==> src/rtl/univ_shift_reg.sv <==
// rtl/univ_shift_reg.sv - parametrised universal shift register with word-completion counter
// Bidirectional shift, parallel load, hold and clock enable; every output is a flop output.
module univ_shift_reg #(
    parameter  int WIDTH = 4,
    localparam int CW    = $clog2(WIDTH + 1)
) (
    input  logic             clk,
    input  logic             rst_n,
    input  logic             en,
    input  logic [1:0]       mode,
    input  logic             sin_lo,
    input  logic             sin_hi,
    input  logic [WIDTH-1:0] pin,
    output logic [WIDTH-1:0] pout,
    output logic             sout_hi,
    output logic             sout_lo,
    output logic [CW-1:0]    shift_cnt,
    output logic             word_done
);

    localparam logic [1:0] MODE_HOLD     = 2'b00;
    localparam logic [1:0] MODE_SHIFT_UP = 2'b01;
    localparam logic [1:0] MODE_SHIFT_DN = 2'b10;
    localparam logic [1:0] MODE_LOAD     = 2'b11;

    localparam logic [CW-1:0] CNT_LAST = CW'(WIDTH - 1);

    logic [WIDTH-1:0] q_q, q_d;
    logic [CW-1:0]    cnt_q, cnt_d;
    logic             done_q, done_d;
    logic             is_shift;

    always_comb begin
        q_d      = q_q;
        cnt_d    = cnt_q;
        done_d   = 1'b0;
        is_shift = 1'b0;
        if (en) begin
            case (mode)
                MODE_HOLD: q_d = q_q;
                MODE_SHIFT_UP: begin
                    q_d      = {q_q[WIDTH-2:0], sin_lo};
                    is_shift = 1'b1;
                end
                MODE_SHIFT_DN: begin
                    q_d      = {sin_hi, q_q[WIDTH-1:1]};
                    is_shift = 1'b1;
                end
                MODE_LOAD: begin
                    q_d   = pin;
                    cnt_d = '0;
                end
                default: q_d = q_q;
            endcase
        end
        // Shifts in either direction share one count; it wraps at WIDTH-1.
        if (is_shift) begin
            if (cnt_q == CNT_LAST) begin
                cnt_d  = '0;
                done_d = 1'b1;
            end else begin
                cnt_d = cnt_q + CW'(1);
            end
        end
    end

    always_ff @(posedge clk) begin
        if (!rst_n) begin
            q_q    <= '0;
            cnt_q  <= '0;
            done_q <= 1'b0;
        end else begin
            q_q    <= q_d;
            cnt_q  <= cnt_d;
            done_q <= done_d;
        end
    end

    assign pout      = q_q;
    assign sout_hi   = q_q[WIDTH-1];
    assign sout_lo   = q_q[0];
    assign shift_cnt = cnt_q;
    assign word_done = done_q;

endmodule

==> config.mk <==
export PLATFORM = asap7
export DESIGN_NAME = univ_shift_reg
export DESIGN_NICKNAME = d
export VERILOG_FILES = /design/src/rtl/univ_shift_reg.sv
export SDC_FILE = /design/constraint.sdc
export NUM_CORES = 1
export LEC_CHECK = 0
export BUFFER_PORTS_ARGS = -buffer_cell BUFx2_ASAP7_75t_R
export CORE_MARGIN = 1
export CORE_UTILIZATION = 30
export CORNER = TC
export CTS_BUF_LIST = BUFx8_ASAP7_75t_R
export CTS_CLUSTER_DIAMETER = 20
export DETAILED_ROUTE_END_ITERATION = 7
export SYNTH_ARGS = -nofsm -noshare
export SYNTH_HDL_FRONTEND = slang
export SYNTH_SLANG_ARGS = --single-unit
==> constraint.sdc <==
# times in ps, capacitances in fF
create_clock -name clk -period 210 [get_ports clk]
set_clock_uncertainty 10 [all_clocks]
set_input_delay 42 -clock clk [delete_from_list [all_inputs] [get_ports clk]]
set_output_delay 42 -clock clk [all_outputs]
set_load 0.5 [all_outputs]
==> run_results.csv <==
group,metric,value,unit
yosys,yosysSeqAreaShare,33.83,%
global_routing,first_global_vias,572,
global_routing,top_usage_layer,"M2",
routing,dr.first_iter.drc_count,11,
clock_tree,cts.clk_slew.worst_paths,10,ps
timing,fin_crit_sh,96.48,%
setup_path,slowest_delay,67,ps
setup_path,reg2reg_from,"shift_cnt[0]",
yosys,synth.net_count,70,
yosys,ys_types,20,
setup_path,rr_worst_depth,3,
power_and_ir_drop,clkPwrFrac,46.2,%
routing,vias,538,
yosys,yosysTopAreaCell,"DFFHQNx1",
setup_path,critical_path.cell_chain,"INVx1 -> BUFx2",
global_routing,grt_pass1_wl,230,um
routing,routedWlPerCell,1.153,um
power_and_ir_drop,seqPwrFrac,36.5,%
power_and_ir_drop,pwr-share-comb,17.3,%
placed_design,place.gp.congestion,0.4577,
finish,drive_gt1_share,48.05,%
clock_tree,cts_root_buf,"BUFx8",
yosys,synth_area_leaders,"DFFHQNx1 (34%), OA211x2 (10%), INVx1 (7.0%), AOI21x1 (6.8%), AND2x2 (5.1%)",
routing,firstDrtPassIters,3,
yosys,dominantRegCellSynth,"DFFHQNx1",
finish,final_util,42.85,%
min_path,hold_path_end,"word_done",
routing,viasPerCell,4.847,
floorplanning,std_cell_rows,17,
setup_path,end_kind,"output pin",
yosys,synth_common_cells,"INVx1 (11), DFFHQNx1 (8), OA211x2 (6)",
routing,antenna_left,0,
placed_design,pre_cts_ws,24.75,ps
timing,fin_crit,202.6,ps
min_path,holdCritPathClass,"in2reg",
setup_path,path_class,"reg2out",
setup_path,worstPathRequired,158,ps
clock_tree,ctsHtreeMaxLevel,1,
power_and_ir_drop,finalPower,0.1412,mW
power_and_ir_drop,worst_ir_drop_vdd,4.402,mV
timing,relSlewSlack,80.15,%
yosys,postSynthAreaPerCell,0.1169,sq um
finish,stdcell_area,9.346,sq um
setup_path,reg2reg_to,"shift_cnt[2]",
finish,nets,90,
global_routing,grt_max_degree,9,
routing,routed_wl,128,um
floorplanning,ioPinCount,21,
clock_tree,holdBufCountCts,0,
global_routing,m2_usage,8.010,%
finish,layoutNonFillerInstCount,111,
timing,setup_viol,0,
finish,multi_input_area,3.499,sq um
clock_tree,tritoncts,"built",
finish,fillers,136,
yosys,synth_area,6.896,sq um
yosys,async_flop_share,0,%
global_routing,grtUsagem4,1.716,%
placed_design,dpl.hpwl,109.9,um
global_routing,gr-total-overflow,0,
finish,seq_area,2.333,sq um
clock_tree,postCtsSetupBuffers,0,
setup_path,crit_family,"flip-flops",
placed_design,placedCellCount,108,
floorplanning,fp.dieArea,46.16,sq um
timing,slew_viol_final,0,
timing,tightest_slew,63.53,ps
yosys,postSynthCellCount,59,
clock_tree,cts_buffer_depth,2,
timing,fin_tns_setup,0,ps
run_status,status,"completed",
global_routing,use_m3,7.345,%
clock_tree,clock_sinks,8,
yosys,ys.warnings.count,1,
floorplanning,die_h,6.794,um
floorplanning,initial_core_util,31.62,%
clock_tree,cts_buffers,3,
min_path,hold_depth,2,
placed_design,portBuffers,20,
yosys,ys_seq_elements,8,
min_path,worst_hold_startpoint,"rst_n",
setup_path,reg2reg_slack,37,ps
power_and_ir_drop,switching_power,0.03084,mW
timing,finalHoldViolCount,0,
setup_path,path_buf_inv,2,
floorplanning,die_w,6.794,um
power_and_ir_drop,switching_share,21.84,%
timing,rsz0062_at_grt,"no",
finish,antenna_cells,0,
yosys,synth_top_area_share,33.83,%
power_and_ir_drop,p_int,0.1104,mW
routing,drc_errors,0,
clock_tree,post_cts_resized,0,
power_and_ir_drop,leakage,7.713,nW
power_and_ir_drop,power.density,15110,nW/um^2
placed_design,place_area,8.821,sq um
setup_path,startpoint_type,"flip-flop",
timing,max_freq,4.935,GHz
yosys,synth.most_common_cell,"INVx1",
clock_tree,clk_latency,41,ps
timing,hold_ws,22.74,ps
setup_path,path_max_fanout,5,
setup_path,critical-path-slowest-cell,"DFFHQNx1",
floorplanning,design.core.area,21.81,sq um
job,cap_violations,0,
setup_path,cp.arrival,151,ps
finish,area_growth,35.52,%
global_routing,grt.total_usage,4.086,%
timing,fin_ws,7.383,ps
power groups by stage:
stage	clock network [mW]	logic (mW)	registers (mW)
global route	0.0672	0.0259	0.0518
floorplan	0	0.0188	0.0523
CTS	0.0653	0.0247	0.0516
detailed placement	0	0.0247	0.0526
finish	0.0653	0.0244	0.0515
global placement	0	0.0247	0.0526
sequential cells by signal, summed over array words and instances, names as in the netlist:
| signal | flops |
|---|---|
| pout | 4 |
| shift_cnt | 3 |
| word_done | 1 |
layout make-up:
| class | count | share of cell area (%) |
|---|---|---|
| clock buffers | 3 | 5.616 |
| well taps | 34 | 10.61 |
| flip-flops and latches | 8 | 24.96 |
| inverters | 12 | 5.772 |
| repair buffers | 20 | 15.60 |
| multi-input cells | 34 | 37.44 |
worst max-delay path by stage:
stage / end / cells after the start / slack (ps) / start
5_1_grt: shift_cnt[0] / 2 / 0.8 / shift_cnt[0]
4_1_cts: shift_cnt[0] / 2 / 6 / shift_cnt[0]
3_3_place_gp: shift_cnt[0] / 4 / 28 / mode[1]
6_report: shift_cnt[0] / 2 / 7 / shift_cnt[0]
2_1_floorplan: shift_cnt[2] / 3 / 40 / shift_cnt[0]
3_5_place_dp: shift_cnt[0] / 4 / 25 / mode[1]
cell usage in the layout, fill, tap and decap left out:
master / instances
XOR2x1: 1
AND5x1: 1
AND2x2: 4
MAJx2: 1
INVx1: 11
DFFHQNx1: 8
OA211x2: 6
AOI21x1: 4
AO21x1: 4
OAI21x1: 2
BUFx8: 3
AND4x1: 1
NOR2x1: 1
OR3x1: 4
NAND2x1: 2
INVx2: 1
AND3x1: 1
OR2x2: 2
BUFx2: 20
metal layers:
metal | wire length (um) | share of wire [%]
M2 | 42 | 33
M3 | 59 | 46
M4 | 13 | 10
M5 | 12 | 9.4
M6 | 0 | 0
M7 | 0 | 0
worst reg2reg max path: stages (launching register included):
cell and delay (ps):
DFFHQNx1 67, OR2x2 33, MAJx2 29, OA211x2 31
cells by family after synthesis:
logic type / after synthesis / synth area share (%)
compound gates: 16 / 25.37
fa+ha+maj: 1 / 1.903
flops: 8 / 33.83
xor+xnor: 1 / 2.537
simple gates: 16 / 20.93
buf+inv: 17 / 15.43
Note: power is estimated with default switching activity, not from simulation.
